The PDK used here is ASAP7 with modified .lib files: the timing, capacitance and power values were changed, while the .lef, .gds and wire RC files are unchanged. All results below are for the modified .lib, and differ from what the original PDK gives.

<file path="src/rtl/k_apply_alu.sv">
// k_apply_alu: Kalman measurement-update stage.
// Waits for a rising edge on the gain divider's done level, captures the gains,
// the innovation and the prior state, then forms x_post = x_prior + K*innov for
// both EKF states on one shared signed multiplier. The saturated posterior is
// presented with a one-cycle completion pulse.
// Ports:
//   clk, n_rst          clock (rising edge), async active-low reset
//   div_done            divider done level; its rising edge starts an update
//   k_1, k_2            gains, Q3.20 / Q0.23
//   innov               innovation v_meas - v_pred, Q3.20
//   x1_prior, x2_prior  prior RC voltage (Q3.20) and SOC (Q0.23)
//   x1_post, x2_post    posterior state, held until the next update
//   busy                high from capture through the upd_done cycle
//   upd_done            one-cycle pulse, posterior updated this cycle
//   ovr                 one-cycle pulse, a start edge arrived while busy and was dropped
module k_apply_alu #(
   parameter int unsigned DW      = 24,
   parameter int unsigned K1_FRAC = 20,
   parameter int unsigned K2_FRAC = 23,
   parameter int unsigned E_FRAC  = 20,
   parameter logic [DW-1:0] SOC_MAX = DW'((64'd1 << K2_FRAC) - 64'd1)
) (
   input  logic          clk,
   input  logic          n_rst,
   input  logic          div_done,
   input  logic [DW-1:0] k_1,
   input  logic [DW-1:0] k_2,
   input  logic [DW-1:0] innov,
   input  logic [DW-1:0] x1_prior,
   input  logic [DW-1:0] x2_prior,
   output logic [DW-1:0] x1_post,
   output logic [DW-1:0] x2_post,
   output logic          busy,
   output logic          upd_done,
   output logic          ovr
);

   localparam int unsigned PW = 2 * DW;   // product width
   localparam int unsigned SW = PW + 1;   // accumulate width

   localparam logic signed [SW-1:0] X1_MAX    = $signed({{(SW-DW+1){1'b0}}, {(DW-1){1'b1}}});
   localparam logic signed [SW-1:0] X1_MIN    = $signed({{(SW-DW+1){1'b1}}, {(DW-1){1'b0}}});
   localparam logic signed [SW-1:0] SOC_MAX_X = $signed({{(SW-DW){1'b0}}, SOC_MAX});

   typedef enum logic [2:0] {
      S_IDLE, S_MUL1, S_ACC1, S_MUL2, S_ACC2, S_DONE
   } state_t;

   state_t               state_q;
   logic                 div_done_q;
   logic signed [DW-1:0] k1_q, k2_q, innov_q, x1_q, x2_q;
   logic signed [PW-1:0] prod_q;
   logic        [DW-1:0] x1_tmp_q, x2_tmp_q;

   logic                 start;
   logic signed [DW-1:0] mul_a;
   logic signed [PW-1:0] mul_a_x, innov_x, prod_d;
   logic signed [PW-1:0] p_sh1, p_sh2;
   logic signed [SW-1:0] sum1, sum2;
   logic        [DW-1:0] x1_sat, x2_sat;

   assign start = div_done & ~div_done_q;

   // Shared multiplier: gain for the lane currently in its MUL state.
   assign mul_a   = (state_q == S_MUL2) ? k2_q : k1_q;
   assign mul_a_x = PW'(mul_a);
   assign innov_x = PW'(innov_q);
   assign prod_d  = mul_a_x * innov_x;

   // Q3.20*Q3.20 -> Q.40 and Q0.23*Q3.20 -> Q.43; both shift back by the innovation scale.
   assign p_sh1 = prod_q >>> K1_FRAC;
   assign p_sh2 = prod_q >>> E_FRAC;
   assign sum1  = SW'(x1_q) + SW'(p_sh1);
   assign sum2  = SW'(x2_q) + SW'(p_sh2);

   // x1 saturates to the signed Q3.20 range.
   always_comb begin
      x1_sat = sum1[DW-1:0];
      if (sum1 > X1_MAX)      x1_sat = {1'b0, {(DW-1){1'b1}}};
      else if (sum1 < X1_MIN) x1_sat = {1'b1, {(DW-1){1'b0}}};
   end

   // SOC clamps to [0, SOC_MAX].
   always_comb begin
      x2_sat = sum2[DW-1:0];
      if (sum2[SW-1])            x2_sat = '0;
      else if (sum2 > SOC_MAX_X) x2_sat = SOC_MAX;
   end

   // Sequencer, datapath registers and registered outputs.
   always_ff @(posedge clk or negedge n_rst) begin
      if (!n_rst) begin
         state_q    <= S_IDLE;
         div_done_q <= 1'b0;
         k1_q       <= '0;
         k2_q       <= '0;
         innov_q    <= '0;
         x1_q       <= '0;
         x2_q       <= '0;
         prod_q     <= '0;
         x1_tmp_q   <= '0;
         x2_tmp_q   <= '0;
         x1_post    <= '0;
         x2_post    <= '0;
         busy       <= 1'b0;
         upd_done   <= 1'b0;
         ovr        <= 1'b0;
      end else begin
         div_done_q <= div_done;
         upd_done   <= 1'b0;
         // Any start edge outside IDLE (including DONE) is dropped and flagged.
         ovr        <= start && (state_q != S_IDLE);
         case (state_q)
            S_IDLE: begin
               busy <= start;
               if (start) begin
                  k1_q    <= $signed(k_1);
                  k2_q    <= $signed(k_2);
                  innov_q <= $signed(innov);
                  x1_q    <= $signed(x1_prior);
                  x2_q    <= $signed(x2_prior);
                  state_q <= S_MUL1;
               end
            end
            S_MUL1: begin
               prod_q  <= prod_d;
               state_q <= S_ACC1;
            end
            S_ACC1: begin
               x1_tmp_q <= x1_sat;
               state_q  <= S_MUL2;
            end
            S_MUL2: begin
               prod_q  <= prod_d;
               state_q <= S_ACC2;
            end
            S_ACC2: begin
               x2_tmp_q <= x2_sat;
               state_q  <= S_DONE;
            end
            S_DONE: begin
               // busy stays high through the cycle upd_done is visible.
               x1_post  <= x1_tmp_q;
               x2_post  <= x2_tmp_q;
               upd_done <= 1'b1;
               busy     <= 1'b1;
               state_q  <= S_IDLE;
            end
            default: state_q <= S_IDLE;
         endcase
      end
   end

endmodule
</file>
<file path="config.mk">
export PLATFORM = asap7
export DESIGN_NAME = k_apply_alu
export DESIGN_NICKNAME = d
export VERILOG_FILES = /design/src/rtl/k_apply_alu.sv
export SDC_FILE = /design/constraint.sdc
export NUM_CORES = 2
export LEC_CHECK = 0
export BC_NLDM_LIB_FILES = /design/modified/asap7sc7p5t_AO_RVT_FF_nldm_211120.lib /design/modified/asap7sc7p5t_INVBUF_RVT_FF_nldm_220122.lib /design/modified/asap7sc7p5t_OA_RVT_FF_nldm_211120.lib /design/modified/asap7sc7p5t_SIMPLE_RVT_FF_nldm_211120.lib /design/modified/asap7sc7p5t_SEQ_RVT_FF_nldm_220123.lib
export BUFFER_PORTS_ARGS = -buffer_cell BUFx2_ASAP7_75t_R
export CORE_MARGIN = 1
export CORE_UTILIZATION = 38
export CORNER = BC
export DETAILED_ROUTE_END_ITERATION = 8
export GPL_ROUTABILITY_DRIVEN = 1
export PLACE_DENSITY_LB_ADDON = 0.1
export REMOVE_ABC_BUFFERS = 1
export SYNTH_ARGS = -nofsm -noshare
export SYNTH_HDL_FRONTEND = slang
export SYNTH_SLANG_ARGS = --single-unit
export TNS_END_PERCENT = 5
</file>
<file path="constraint.sdc">
# times in ps, capacitances in fF
create_clock -name clk -period 850 [get_ports clk]
set_input_delay 127.5 -clock clk [delete_from_list [all_inputs] [get_ports clk]]
set_output_delay 127.5 -clock clk [all_outputs]
set_load 10 [all_outputs]
</file>
<file path="asap7_excerpts/config.mk">
# Some lines of asap7/config.mk
# The design's config.mk overrides what is set with ?=.
export DONT_USE_CELLS          = *x1p*_ASAP7* *xp*_ASAP7*
export DONT_USE_CELLS          += SDF* ICG*
export MIN_ROUTING_LAYER       ?= M2
export MIN_CLK_ROUTING_LAYER   ?= M4
export MAX_ROUTING_LAYER       ?= M7
</file>
<file path="asap7_excerpts/tech.lef">
# Some lines of asap7/lef/asap7_tech_1x_201209.lef
LAYER M2
  TYPE ROUTING ;
  DIRECTION HORIZONTAL ;
  WIDTH 0.018 ;
  PITCH 0.045 0.036 ;
END M2
LAYER M3
  TYPE ROUTING ;
  DIRECTION VERTICAL ;
  PITCH 0.036 ;
  WIDTH 0.018 ;
END M3
LAYER M4
  TYPE ROUTING ;
  DIRECTION HORIZONTAL ;
  PITCH 0.048 ;
  WIDTH 0.024 ;
END M4
LAYER M5
  TYPE ROUTING ;
  DIRECTION VERTICAL ;
  PITCH 0.048 ;
  WIDTH 0.024 ;
END M5
LAYER M6
  TYPE ROUTING ;
  DIRECTION HORIZONTAL ;
  PITCH 0.064 ;
  WIDTH 0.032 ;
END M6
LAYER M7
  TYPE ROUTING ;
  DIRECTION VERTICAL ;
  PITCH 0.064 ;
  WIDTH 0.032 ;
  TYPE ROUTING ;
  DIRECTION VERTICAL ;
END M7
# Some lines of asap7/lef/asap7sc7p5t_28_R_1x_220121a.lef
SITE asap7sc7p5t
  CLASS CORE ;
  SIZE 0.054 BY 0.270 ;
END asap7sc7p5t
</file>
<file path="asap7_excerpts/setRC.tcl">
# Some lines of asap7/setRC.tcl
# kohm/um and fF/um, for estimates until the routed wires are extracted.
set_layer_rc -layer M2 -resistance 4.62311E-02 -capacitance 1.84542E-01
set_layer_rc -layer M3 -resistance 3.63251E-02 -capacitance 1.53955E-01
set_layer_rc -layer M4 -resistance 2.03083E-02 -capacitance 1.89434E-01
set_layer_rc -layer M5 -resistance 1.93005E-02 -capacitance 1.71593E-01
set_layer_rc -layer M6 -resistance 1.18619E-02 -capacitance 1.76146E-01
set_layer_rc -layer M7 -resistance 1.25311E-02 -capacitance 1.47030E-01
set_wire_rc -signal -resistance 3.23151E-02 -capacitance 1.73323E-01
set_wire_rc -clock -resistance 5.13971E-02 -capacitance 1.44549E-01
</file>
<file path="asap7_excerpts/modified/cells.lib">
/* modified .lib (not the original values) */
/* An excerpt, not the whole library; the values are the modified ones that the flow read. Cells:
   for some kinds of gate, the type with the most instances after synthesis. It also covers part of
   the worst setup path after layout. Some of that path's arcs have their delay table, with only the
   index points near the path's slews and loads. Where several tables fit an arc's edges, the
   slowest sets its delay; tables that set no delay on this path are left out. The other tables are
   samples, cut to their first index points. All files have the units and conditions of the first.
   Other cells, attributes and tables are omitted. */
/* /design/modified/asap7sc7p5t_AO_RVT_FF_nldm_211120.lib (modified) */
library (asap7sc7p5t_AO_RVT_FF_nldm_211120) {
  delay_model : table_lookup;
  capacitive_load_unit (1,ff);
  leakage_power_unit : "1pW";
  time_unit : "1ps";
  voltage_unit : "1V";
  nom_voltage : 0.77;
  lu_table_template (delay_template_7x7_x1) {
    variable_1 : input_net_transition;
    variable_2 : total_output_net_capacitance;
  }
  cell (AO21x1_ASAP7_75t_R) {
    area : 0.08748;
    leakage_power () {
      value : 134.505;
    }
    pin (Y) {
      direction : output;
      function : "(A1 * A2) + (B)";
      timing () {
        related_pin : "A2";
        timing_sense : positive_unate;
        timing_type : combinational;
        cell_fall (delay_template_7x7_x1) {
          index_1 ("10, 20");
          index_2 ("5.76, 11.52");
          values ( \
            "30.2225, 44.8174", \
            "33.1226, 47.7401" \
          );
        }
      }
    }
    pin (A1) {
      direction : input;
      capacitance : 0.564207;
      rise_capacitance : 0.564207;
      fall_capacitance : 0.556553;
    }
    pin (A2) {
      direction : input;
      capacitance : 0.577097;
      rise_capacitance : 0.577097;
      fall_capacitance : 0.576941;
    }
    pin (B) {
      direction : input;
      capacitance : 0.577361;
      rise_capacitance : 0.570404;
      fall_capacitance : 0.577361;
    }
  }
}
/* /design/modified/asap7sc7p5t_INVBUF_RVT_FF_nldm_220122.lib (modified) */
library (asap7sc7p5t_INVBUF_RVT_FF_nldm_211120) {
  lu_table_template (delay_template_7x7_x1) {
    variable_1 : input_net_transition;
    variable_2 : total_output_net_capacitance;
  }
  cell (BUFx2_ASAP7_75t_R) {
    area : 0.0729;
    leakage_power () {
      value : 95.6765;
    }
    pin (Y) {
      direction : output;
      function : "A";
      timing () {
        related_pin : "A";
        timing_sense : positive_unate;
        timing_type : combinational;
        cell_rise (delay_template_7x7_x1) {
          index_1 ("5, 10, 20");
          index_2 ("1.44, 2.88");
          values ( \
            "9.88141, 11.6623", \
            "11.0687, 12.8451", \
            "13.1729, 14.9382" \
          );
        }
      }
    }
    pin (A) {
      direction : input;
      capacitance : 0.530879;
      rise_capacitance : 0.530879;
      fall_capacitance : 0.53057;
    }
  }
  cell (INVx1_ASAP7_75t_R) {
    area : 0.04374;
    leakage_power () {
      value : 41.4226;
    }
    pin (Y) {
      direction : output;
      function : "!A";
      timing () {
        related_pin : "A";
        timing_sense : negative_unate;
        timing_type : combinational;
        cell_fall (delay_template_7x7_x1) {
          index_1 ("20, 40, 80");
          index_2 ("0.72, 1.44");
          values ( \
            "5.87871, 8.02656", \
            "7.38731, 10.2832", \
            "9.16882, 13.0548" \
          );
        }
      }
    }
    pin (A) {
      direction : input;
      capacitance : 0.50595;
      rise_capacitance : 0.505922;
      fall_capacitance : 0.50595;
    }
  }
}
/* /design/modified/asap7sc7p5t_OA_RVT_FF_nldm_211120.lib (modified) */
library (asap7sc7p5t_OA_RVT_FF_nldm_211120) {
  lu_table_template (delay_template_7x7_x1) {
    variable_1 : input_net_transition;
    variable_2 : total_output_net_capacitance;
  }
  cell (OA21x2_ASAP7_75t_R) {
    area : 0.10206;
    leakage_power () {
      value : 117.209;
    }
    pin (Y) {
      direction : output;
      function : "(A1 * B) + (A2 * B)";
    }
    pin (A1) {
      direction : input;
      capacitance : 0.457584;
      rise_capacitance : 0.451489;
      fall_capacitance : 0.457584;
    }
    pin (A2) {
      direction : input;
      capacitance : 0.479883;
      rise_capacitance : 0.479883;
      fall_capacitance : 0.479832;
    }
    pin (B) {
      direction : input;
      capacitance : 0.470878;
      rise_capacitance : 0.470878;
      fall_capacitance : 0.465646;
    }
  }
  cell (OAI21x1_ASAP7_75t_R) {
    area : 0.11664;
    pin (Y) {
      direction : output;
      function : "(!A1 * !A2) + (!B)";
      timing () {
        related_pin : "B";
        timing_sense : negative_unate;
        timing_type : combinational;
        when : "(!A1 * A2)";
        cell_fall (delay_template_7x7_x1) {
          index_1 ("5, 10, 20");
          index_2 ("0.72, 1.44, 2.88");
          values ( \
            "4.68297, 5.80199, 7.95058", \
            "5.6824, 6.83809, 8.97732", \
            "7.05906, 8.5694, 11.1204" \
          );
        }
      }
    }
    pin (A1) {
      direction : input;
      capacitance : 0.917015;
      rise_capacitance : 0.917015;
      fall_capacitance : 0.906441;
    }
    pin (A2) {
      direction : input;
      capacitance : 0.798401;
      rise_capacitance : 0.797431;
      fall_capacitance : 0.798401;
    }
    pin (B) {
      direction : input;
      capacitance : 1.02038;
      rise_capacitance : 1.01992;
      fall_capacitance : 1.02038;
    }
  }
}
/* /design/modified/asap7sc7p5t_SIMPLE_RVT_FF_nldm_211120.lib (modified) */
library (asap7sc7p5t_SIMPLE_RVT_FF_nldm_250407) {
  lu_table_template (delay_template_7x7) {
    variable_1 : input_net_transition;
    variable_2 : total_output_net_capacitance;
  }
  power_lut_template (power_template_7x7) {
    variable_1 : input_transition_time;
    variable_2 : total_output_net_capacitance;
  }
  cell (AND2x2_ASAP7_75t_R) {
    area : 0.08748;
    cell_leakage_power : 84.9922;
    leakage_power () {
      value : 84.9922;
    }
    pin (Y) {
      direction : output;
      function : "(A * B)";
      timing () {
        related_pin : "B";
        timing_sense : positive_unate;
        timing_type : combinational;
        cell_rise (delay_template_7x7) {
          index_1 ("80, 160, 320");
          index_2 ("1.44, 2.88");
          values ( \
            "19.2866, 21.156", \
            "23.2327, 25.2595", \
            "27.6031, 29.913" \
          );
        }
      }
    }
    pin (A) {
      direction : input;
      capacitance : 0.531595;
      rise_capacitance : 0.531595;
      fall_capacitance : 0.520982;
    }
    pin (B) {
      direction : input;
      capacitance : 0.54239;
      rise_capacitance : 0.541571;
      fall_capacitance : 0.54239;
    }
  }
  cell (FAx1_ASAP7_75t_R) {
    area : 0.20412;
    cell_leakage_power : 114.89;
    leakage_power () {
      value : 114.89;
    }
    pin (CON) {
      direction : output;
      function : "(!A * !B) + (!A * !CI) + (!B * !CI)";
      internal_power () {
        related_pin : "CI";
        rise_power (power_template_7x7) {
          index_1 ("5, 10, 20");
          index_2 ("0.72, 1.44");
          values ( \
            "0.783676, 0.789074", \
            "0.772144, 0.780607", \
            "0.753997, 0.766342" \
          );
        }
      }
    }
    pin (SN) {
      direction : output;
      function : "(A * B * !CI) + (A * !B * CI) + (!A * B * CI) + (!A * !B * !CI)";
      timing () {
        related_pin : "A";
        timing_sense : non_unate;
        timing_type : combinational;
        cell_fall (delay_template_7x7) {
          index_1 ("5, 10");
          index_2 ("2.88, 5.76, 11.52");
          values ( \
            "32.332, 53.7268, 96.4314", \
            "33.165, 54.5646, 97.2846" \
          );
        }
      }
    }
    pin (A) {
      direction : input;
      capacitance : 1.32813;
      rise_capacitance : 1.32813;
      fall_capacitance : 1.32691;
    }
    pin (B) {
      direction : input;
      capacitance : 1.45729;
      rise_capacitance : 1.45516;
      fall_capacitance : 1.45729;
    }
    pin (CI) {
      direction : input;
      capacitance : 1.07334;
      rise_capacitance : 1.07188;
      fall_capacitance : 1.07334;
    }
  }
  cell (NAND2x1_ASAP7_75t_R) {
    area : 0.08748;
    cell_leakage_power : 102.232;
    leakage_power () {
      value : 102.232;
    }
    pin (Y) {
      direction : output;
      function : "(!A) + (!B)";
      timing () {
        related_pin : "A";
        timing_sense : negative_unate;
        timing_type : combinational;
        cell_rise (delay_template_7x7) {
          index_1 ("5, 10, 20");
          index_2 ("0.72, 1.44");
          values ( \
            "5.35091, 6.73247", \
            "6.48185, 7.87166", \
            "8.48307, 10.1367" \
          );
        }
      }
    }
    pin (A) {
      direction : input;
      capacitance : 1.04661;
      rise_capacitance : 1.04661;
      fall_capacitance : 1.01395;
    }
    pin (B) {
      direction : input;
      capacitance : 1.04813;
      rise_capacitance : 1.04657;
      fall_capacitance : 1.04813;
    }
  }
  cell (NOR2x1_ASAP7_75t_R) {
    area : 0.08748;
    cell_leakage_power : 73.3966;
    leakage_power () {
      value : 73.3966;
    }
    pin (Y) {
      direction : output;
      function : "(!A * !B)";
      timing () {
        related_pin : "B";
        timing_sense : negative_unate;
        timing_type : combinational;
        cell_fall (delay_template_7x7) {
          index_1 ("40, 80, 160");
          index_2 ("0.72, 1.44");
          values ( \
            "12.2278, 15.9686", \
            "15.5834, 20.505", \
            "20.0753, 26.5639" \
          );
        }
      }
      internal_power () {
        related_pin : "B";
        rise_power (power_template_7x7) {
          index_1 ("5, 10, 20");
          index_2 ("0.72, 1.44, 2.88");
          values ( \
            "0.576949, 0.590283, 0.601006", \
            "0.562125, 0.573182, 0.587754", \
            "0.559505, 0.565116, 0.574409" \
          );
        }
      }
    }
    pin (A) {
      direction : input;
      capacitance : 0.871552;
      rise_capacitance : 0.8422;
      fall_capacitance : 0.871552;
    }
    pin (B) {
      direction : input;
      capacitance : 0.883352;
      rise_capacitance : 0.883352;
      fall_capacitance : 0.881784;
    }
  }
  cell (OR2x2_ASAP7_75t_R) {
    area : 0.08748;
    cell_leakage_power : 182.626;
    leakage_power () {
      value : 182.626;
    }
    pin (Y) {
      direction : output;
      function : "(A) + (B)";
    }
    pin (A) {
      direction : input;
      capacitance : 0.38466;
      rise_capacitance : 0.376212;
      fall_capacitance : 0.38466;
    }
    pin (B) {
      direction : input;
      capacitance : 0.383268;
      rise_capacitance : 0.383268;
      fall_capacitance : 0.382886;
    }
  }
  cell (OR3x1_ASAP7_75t_R) {
    area : 0.08748;
    pin (Y) {
      direction : output;
      function : "(A) + (B) + (C)";
      timing () {
        related_pin : "C";
        timing_sense : positive_unate;
        timing_type : combinational;
        cell_fall (delay_template_7x7) {
          index_1 ("10, 20, 40");
          index_2 ("0.72, 1.44");
          values ( \
            "21.6641, 24.3585", \
            "23.452, 26.134", \
            "26.1306, 28.9011" \
          );
        }
      }
    }
    pin (A) {
      direction : input;
      capacitance : 0.437976;
      rise_capacitance : 0.437976;
      fall_capacitance : 0.437153;
    }
    pin (B) {
      direction : input;
      capacitance : 0.410835;
      rise_capacitance : 0.402978;
      fall_capacitance : 0.410835;
    }
    pin (C) {
      direction : input;
      capacitance : 0.433;
      rise_capacitance : 0.424219;
      fall_capacitance : 0.433;
    }
  }
  cell (TIEHIx1_ASAP7_75t_R) {
    area : 0.04374;
    cell_leakage_power : 0.795658;
    leakage_power () {
      value : 0.795658;
    }
    pin (H) {
      direction : output;
      function : "1";
    }
  }
  cell (XNOR2x2_ASAP7_75t_R) {
    area : 0.16038;
    cell_leakage_power : 180.607;
    leakage_power () {
      value : 180.607;
    }
    pin (Y) {
      direction : output;
      function : "(A * B) + (!A * !B)";
      timing () {
        related_pin : "B";
        timing_sense : negative_unate;
        timing_type : combinational;
        when : "!A";
        cell_fall (delay_template_7x7) {
          index_1 ("5, 10");
          index_2 ("1.44, 2.88");
          values ( \
            "21.8584, 24.1677", \
            "22.9265, 25.2312" \
          );
        }
      }
    }
    pin (A) {
      direction : input;
      capacitance : 0.952371;
      rise_capacitance : 0.94673;
      fall_capacitance : 0.952371;
    }
    pin (B) {
      direction : input;
      capacitance : 0.892619;
      rise_capacitance : 0.892619;
      fall_capacitance : 0.808031;
    }
  }
}
/* /design/modified/asap7sc7p5t_SEQ_RVT_FF_nldm_220123.lib (modified) */
library (asap7sc7p5t_SEQ_RVT_FF_nldm_220123) {
  lu_table_template (delay_template_7x7) {
    variable_1 : input_net_transition;
    variable_2 : total_output_net_capacitance;
  }
  power_lut_template (passive_power_template_7x1) {
    variable_1 : input_transition_time;
  }
  cell (DFFASRHQNx1_ASAP7_75t_R) {
    area : 0.37908;
    leakage_power () {
      value : 335.581;
    }
    pin (QN) {
      direction : output;
      function : "IQN";
      timing () {
        related_pin : "CLK";
        timing_sense : non_unate;
        timing_type : rising_edge;
        cell_fall (delay_template_7x7) {
          index_1 ("5, 10");
          index_2 ("5.76, 11.52, 23.04");
          values ( \
            "44.548, 56.8213, 78.7301", \
            "45.7607, 58.0335, 79.9235" \
          );
        }
      }
    }
    pin (CLK) {
      direction : input;
      capacitance : 0.477994;
      rise_capacitance : 0.477994;
      fall_capacitance : 0.47781;
      internal_power () {
        when : "(!D * !RESETN * !SETN * !QN)";
        rise_power (passive_power_template_7x1) {
          index_1 ("5, 10, 20");
          values ( \
            "0.54189, 0.534049, 0.526455" \
          );
        }
      }
    }
    pin (D) {
      direction : input;
      capacitance : 0.592258;
      rise_capacitance : 0.592258;
      fall_capacitance : 0.589485;
    }
    pin (RESETN) {
      direction : input;
      capacitance : 0.762764;
      rise_capacitance : 0.762764;
      fall_capacitance : 0.760288;
    }
    pin (SETN) {
      direction : input;
      capacitance : 1.10624;
      rise_capacitance : 1.104;
      fall_capacitance : 1.10624;
    }
    ff (IQN,IQNN) {
      clear : "!SETN";
      clocked_on : "CLK";
      next_state : "!D";
      preset : "!RESETN";
    }
  }
}
</file>
(results with the modified .lib)
Yosys cells after proc, flatten, opt, wreduce, memory -nomap -nowiden
Index checks and enable logic that the tools add are counted.
- input bits: 123
- register bits after elaboration: 271
- output and inout bits: 51
- logic and storage cells: 44
- reduce and logical (&&, ||, !) cells: 6
- $mul: 1
- mux-type cells: 9
- magnitude comparators: 3
- bitwise gates (word level): 2
- $add $sub $neg: 2
- eq/ne operators: 6
- operators with widths (cell ; count):
    two-way mux 24 bit ; 5
    adder 24 x 28 -> 29 bit ; 2
    greater-than comparator 29 x 24 -> 1 bit (second input constant) ; 2
    multiplier 24 x 24 -> 48 bit ; 1
    < comparator 29 x 24 -> 1 bit (second input constant) ; 1
    case mux 3 bit (5 select lines) ; 1
    equality test 3 x 2 -> 1 bit (second input constant) ; 2
    equality test 3 bit (second input constant) ; 2
    equality test 3 x 1 -> 1 bit (second input constant) ; 1
    logical NOT 3 bit ; 1
    two-way mux 3 bit ; 1
    nonzero test 3 bit ; 1
    != test 2 bit (second input constant) ; 1
    case mux 1 bit (2 select lines) ; 1
    AND reduction 2 bit ; 1
    nonzero test 2 bit ; 1
    OR reduction 2 bit ; 1
    AND 1 bit ; 1
    logical AND 1 bit ; 1
    two-way mux 1 bit ; 1
    NOT 1 bit ; 1

Depth between registers and ports, before layout
- depth after elaboration: 4
- mapped depth: 36
- mapped depth without buffers: 32

Worst setup path before layout
OpenSTA, ideal clock, no wires.
- kind: register -> register
- from: register state_q[1]
- to: register prod_q[35]
- period minus slack after synthesis: 619.1 ps
- data arrival time: 615.6 ps
- buffers on the path: 7
- path slack: 230.9 ps
- cell stages (with the launch flop): 33
- setup time: 3.5 ps
- required time: 846.5 ps
- cells stage by stage: DFFASRHQNx1 BUFx3 BUFx2 OR3x1 BUFx2 BUFx2 AO21x1 BUFx2 NOR2x1 FAx1 INVx1 FAx1 XNOR2x2 XNOR2x2 OR3x1 INVx1 FAx1 NOR2x1 FAx1 INVx1 OR4x1 OR3x1 AND5x1 AOI22x1 OAI21x1 AO21x1 AO21x2 AO21x1 AO21x1 BUFx6f AO211x2 OA211x2 BUFx6f
- longest elaborated chain between the ends: 3
- elaborated cells on any way between the ends: 5
- classes of those cells: 1 x mul; 2 x eq/ne; 1 x mux; 1 x reduce/logical
- RTL lines (item ; line ; source):
    from (decl) ; 49 ; state_t state_q;
    from (signal assigned) ; 93 ; state_q <= S_IDLE;
    from (signal assigned) ; 122 ; state_q <= S_MUL1;
    from (signal assigned) ; 127 ; state_q <= S_ACC1;
    equality test 3 x 2 -> 1 bit ; 65, 113 ;
    two-way mux 24 bit ; 65 ; assign mul_a = (state_q == S_MUL2) ? k2_q : k1_q;
    multiplier 24 x 24 -> 48 bit ; 68 ; assign prod_d = mul_a_x * innov_x;
    to (signal assigned) ; 126 ; prod_q <= prod_d;
    to (signal assigned) ; 134 ; prod_q <= prod_d;
    to (decl) ; 52 ; logic signed [PW-1:0] prod_q;
Several ways; a longest one is shown, not always the timed one.
A chain may end at the register's enable or synchronous reset.

Worst setup path in the final report
Same ends and word-level chain as after synthesis.

Cells and area after synthesis, for the excerpt's cell types
- cells by type (cell ; count ; area of all instances (um2)):
    INVx1 ; 985 ; 43.084
    NOR2x1 ; 566 ; 49.514
    FAx1 ; 557 ; 113.695
    BUFx2 ; 382 ; 27.848
    AO21x1 ; 252 ; 22.045
    DFFASRHQNx1 ; 249 ; 94.391
    OR2x2 ; 223 ; 19.508
    AND2x2 ; 163 ; 14.259
    XNOR2x2 ; 160 ; 25.661
    NAND2x1 ; 127 ; 11.110
    OA21x2 ; 120 ; 12.247
    OR3x1 ; 113 ; 9.885
    OAI21x1 ; 26 ; 3.033
    TIEHIx1 ; 1 ; 0.044
    other types (31) ; 540 ; 75.102
    all cells ; 4464 ; 521.425

Worst setup path after layout, arc by arc
Loads are pin plus wire capacitance. Wire resistance can move a delay away from a plain table lookup.
- kind: register -> register
- launch clock arrival: 51.7 ps
- arcs (cell ; timing arc ; transitions ; wire delay to the input (ps) ; input transition (ps) ; load (fF) ; arc delay (ps)):
    DFFASRHQNx1 ; CLK to QN ; rise to fall ; 0.0 ; 9.7 ; 14.64 ; 61.8
    INVx1 ; A to Y ; fall to rise ; 3.5 ; 70.5 ; 8.51 ; 36.7
    AND3x1 ; C to Y ; rise to rise ; 1.3 ; 52.8 ; 21.95 ; 47.5
    AND2x2 ; B to Y ; rise to rise ; 12.5 ; 112.7 ; 0.65 ; 19.8
    AO21x1 ; B to Y ; rise to rise ; 0.0 ; 6.5 ; 12.75 ; 43.0
    NOR2x1 ; B to Y ; rise to fall ; 8.1 ; 94.9 ; 1.11 ; 19.2
    FAx1 ; CI to CON ; fall to rise ; 0.1 ; 32.0 ; 1.89 ; 16.7
    FAx1 ; CON to SN ; rise to fall ; 0.0 ; 24.0 ; 0.65 ; 6.7
    INVx1 ; A to Y ; fall to rise ; 0.1 ; 12.7 ; 1.37 ; 7.3
    FAx1 ; A to SN ; rise to fall ; 0.0 ; 9.1 ; 4.71 ; 45.0
    XNOR2x2 ; B to Y ; fall to rise ; 0.6 ; 58.0 ; 0.97 ; 26.3
    XNOR2x2 ; B to Y ; rise to fall ; 0.1 ; 7.7 ; 0.44 ; 20.8
    [5 not listed] ; - ; - ; - ; - ; - ; -
    INVx1 ; A to Y ; rise to fall ; 0.2 ; 47.8 ; 1.11 ; 9.4
    OR4x1 ; D to Y ; fall to fall ; 0.1 ; 12.1 ; 1.27 ; 30.2
    OR3x1 ; C to Y ; fall to fall ; 0.1 ; 14.5 ; 0.58 ; 21.9
    AND5x1 ; D to Y ; fall to fall ; 0.0 ; 8.2 ; 1.46 ; 13.8
    AOI22x1 ; A2 to Y ; fall to rise ; 0.1 ; 7.5 ; 1.08 ; 11.0
    OAI21x1 ; B to Y ; rise to fall ; 0.1 ; 16.4 ; 1.42 ; 7.9
    AO21x1 ; A1 to Y ; fall to fall ; 0.1 ; 9.5 ; 0.86 ; 17.4
    AO21x2 ; A1 to Y ; fall to fall ; 0.1 ; 8.6 ; 4.86 ; 25.1
    AO21x1 ; A1 to Y ; fall to fall ; 1.9 ; 20.5 ; 1.86 ; 24.0
    AO21x1 ; A2 to Y ; fall to fall ; 0.1 ; 14.2 ; 5.81 ; 31.2
    AO211x2 ; A2 to Y ; fall to fall ; 0.8 ; 36.0 ; 0.38 ; 21.9
    OA211x2 ; B to Y ; fall to fall ; 0.0 ; 6.0 ; 0.64 ; 17.7
- data arrival time: 802.1 ps
- required time: 897.3 ps
- path slack: 95.2 ps

(results with the modified .lib)
==> impl_metrics.ini <==
[floorplanning]
die_w_um = 39.04
die_h_um = 39.04
dieArea_sq_um = 1524
ios = 174
rows = 136
core_sq_um = 1358
start_util_pct = 38.39

[global_routing]
first_global_vias = 31760
grt_use_m3_pct = 20.16
busiest_layer = M2
grt_first_pass_wirelength_um = 18730
grt_overflow_total = 0
grt_max_degree = 114
grt_use_m4_pct = 1.448
m2_usage_pct = 24.62
grtUsageTotal_pct = 9.762

[timing]
hold_viol_final = 0
period_minus_slack_ps = 754.8
grt_setup_unrepaired = false
period_share_pct = 88.80
setup_viol = 0
skew_ps = 9.836
max_freq_ghz = 1.325
max_slew_margin_pct = 33.61
tightestPinTransition_ps = 212.5
fin_tns_setup_ps = 0
finalMaxSlewViolations = 0

[critical_path]
path_class = register to register
required_ps = 897
end_kind = register
cp.arrival_ps = 802
crit_fanout = 25
startpoint_type = register

[yosys]
netlist_area_sq_um = 521.4
synth_comb_area_leader = adder cells
ys_types = 45
yosys.area_share.simple_pct = 22.41
synth_compound_area_share_pct = 11.82
ys_seq_elements = 249
yosys.area_share.xor_xnor_pct = 9.451
synthFlopType = DFFASRHQNx1
ys_async_sr_fraction_pct = 100.0
synthAdderAreaFrac_pct = 24.37
yosysSeqAreaShare_pct = 18.10
yosys_warnings = 1
syn-instance-count = 4464
syn_avg_cell_area_sq_um = 0.1168

[layout]
design_area_sq_um = 537.9
diodes = 0
fin_util_pct = 39.60
nFillCells = 7349
drive_above_1_share_pct = 26.96
multi_input_area_sq_um = 354.9
ff_latch_area_sq_um = 94.39
final_cells = 4911
syn2layout_area_growth_pct = 3.154
layout.nets = 5239

[cts]
cts_resized = 0
root_buffer = BUFx8
h-tree-depth = 1
cts_tree = done
clkTransAtPathRegs_ps = 12
cts_hold_buf = 0
clock_latency_ps = 59
cts.sinks = 249
post-cts-setup-buffer-count = 0
cts_buffer_depth = 3
cts_buffers = 18

[drt]
first_pass_iters = 4
routed_via_density = 6.948
drt-total-wl_um = 12360
drc = 0
ant_nets = 0
vias = 34120
drt_iter0_drc = 934
wl_per_cell_um = 2.516

[place]
place_inst = 4878
hpwlAfterDp_um = 10020
gp_congestion = 0.5909
dpl-instance-area_sq_um = 529.9
io_buffers = 172

[min_path]
hp-class = register to register

[outcome]
status = finished, final reports clean

[run]
drv_cap = 0
==> synthesized netlist by cell type (all sizes together), types with 12 or more instances <==
cell type,count,area [sq um]
INV,986,43.16
NOR2,566,49.51
FA,557,113.7
BUF,391,28.96
AO21,254,22.25
DFFASRHQN,249,94.39
OR2,223,19.51
AND2,163,14.26
XNOR2,163,26.19
XOR2,144,23.09
NAND2,127,11.11
OA21,120,12.25
OR3,113,9.885
MAJ,102,13.38
AND3,53,4.636
OA211,29,3.383
OAI21,26,3.033
AO221,25,3.645
OR4,23,2.347
AND4,18,1.837
AOI21,18,2.100
AO22,15,1.968
AOI211,12,2.100
OA31,12,2.624
==> per-layer routing <==
layer | part of all wire, % | routed length, um
M4 | 6.4 | 793
M7 | 0 | 0
M6 | 0 | 0
M2 | 42 | 5167
M5 | 1.8 | 227
M3 | 50 | 6168
==> per-stage QoR <==
stage          hold slack [ps]  setup WS, ps
2_1_floorplan            28.50         159.0
3_3_place_gp             29.81         115.9
3_5_place_dp             29.71         106.7
4_1_cts                  24.34         101.7
5_1_grt                  30.47         70.35
6_report                 27.26         95.19
==> layout make-up <==
class,count,share of cell area [%]
clock buffers,18,0.9921
clock inverters,13,0.3659
inverters,986,8.024
multi-input cells,2836,65.98
flip-flops and latches,249,17.55
well taps,341,1.849
tie cells,250,2.033
repair buffers,218,3.204
==> worst paths after layout <==
check / from / to / slack (ps) / cells after the start
min in group asynchronous: n_rst / x1_post[21]$_DFFE_PN0P_ / 75 / 1
min reg2reg: x1_tmp_q[16]$_DFFE_PN0P_ / x1_post[16]$_DFFE_PN0P_ / 27 / 2
max: state_q[1]$_DFFE_PN0P_ / prod_q[35]$_DFFE_PN0P_ / 95 / 27
min: x1_tmp_q[16]$_DFFE_PN0P_ / x1_post[16]$_DFFE_PN0P_ / 27 / 2
max in group asynchronous: n_rst / x2_post[13]$_DFFE_PN0P_ / 614 / 4
max reg2reg: state_q[1]$_DFFE_PN0P_ / prod_q[35]$_DFFE_PN0P_ / 95 / 27
==> logic make-up (layout without fill, tap and decap cells) <==
logic type | Yosys count | count (layout)
AOI/OAI and AO/OA | 556 | 556
xor gates and xnor gates | 307 | 307
adders and majority gates | 659 | 659
buffers and inverters | 1377 | 1235
DFF | 249 | 249
other | 2 | 250
and+or+nand+nor | 1314 | 1314
==> sequential cells by signal, indices dropped and copies added (netlist names) <==
register    cells
innov_q        24
k2_q           24
upd_done        1
x1_q           24
x1_tmp_q       24
ovr             1
prod_q         28
k1_q           24
state_q         3
div_done_q      1
x2_q           24
x1_post        24
x2_post        23
busy            1
x2_tmp_q       23
==> worst max-delay path: stages (launching register included) <==
cell and delay (ps):
DFFASRHQNx1 62, INVx1 37, AND3x1 48, AND2x2 20, AO21x1 43, NOR2x1 19
FAx1 23, INVx1 7, FAx1 45, XNOR2x2 26, XNOR2x2 21, OR3x1 20
INVx1 7, FAx1 49, NOR2x1 21, FAx1 40, INVx1 9, OR4x1 30
OR3x1 22, AND5x1 14, AOI22x1 11, OAI21x1 8, AO21x1 17, AO21x2 25
AO21x1 24, AO21x1 31, AO211x2 22, OA211x2 18
==> cells in the final DEF (no fill, tap or decap), types with 6 or more instances in the layout <==
| cell type | Yosys | routed |
|---|---|---|
| OA211x2 | 29 | 29 |
| AO221x1 | 25 | 25 |
| NAND3x1 | 6 | 6 |
| INVx1 | 985 | 987 |
| OAI21x1 | 26 | 26 |
| FAx1 | 557 | 557 |
| OR3x1 | 113 | 113 |
| MAJx2 | 102 | 102 |
| DFFASRHQNx1 | 249 | 249 |
| AND4x1 | 18 | 18 |
| BUFx2 | 382 | 171 |
| TIEHIx1 | 1 | 249 |
| AO22x1 | 15 | 15 |
| AND5x1 | 8 | 8 |
| OR5x1 | 9 | 9 |
| AO211x2 | 9 | 9 |
| OA222x2 | 7 | 7 |
| AOI211x1 | 12 | 12 |
| BUFx3 | 3 | 41 |
| XOR2x2 | 144 | 144 |
| NAND2x1 | 127 | 127 |
| AO21x1 | 252 | 252 |
| OA21x2 | 120 | 120 |
| OR2x2 | 223 | 223 |
| NOR2x1 | 566 | 566 |
| AO32x1 | 6 | 6 |
| AOI21x1 | 18 | 18 |
| OA31x2 | 12 | 12 |
| AND3x1 | 53 | 52 |
| BUFx16f | 0 | 17 |
| OR4x1 | 23 | 23 |
| XNOR2x2 | 160 | 160 |
| AND2x2 | 163 | 162 |
Power is left out: the tool's default activity adds up to more than one toggle a clock period on the data nets, which glitch-free logic cannot reach.
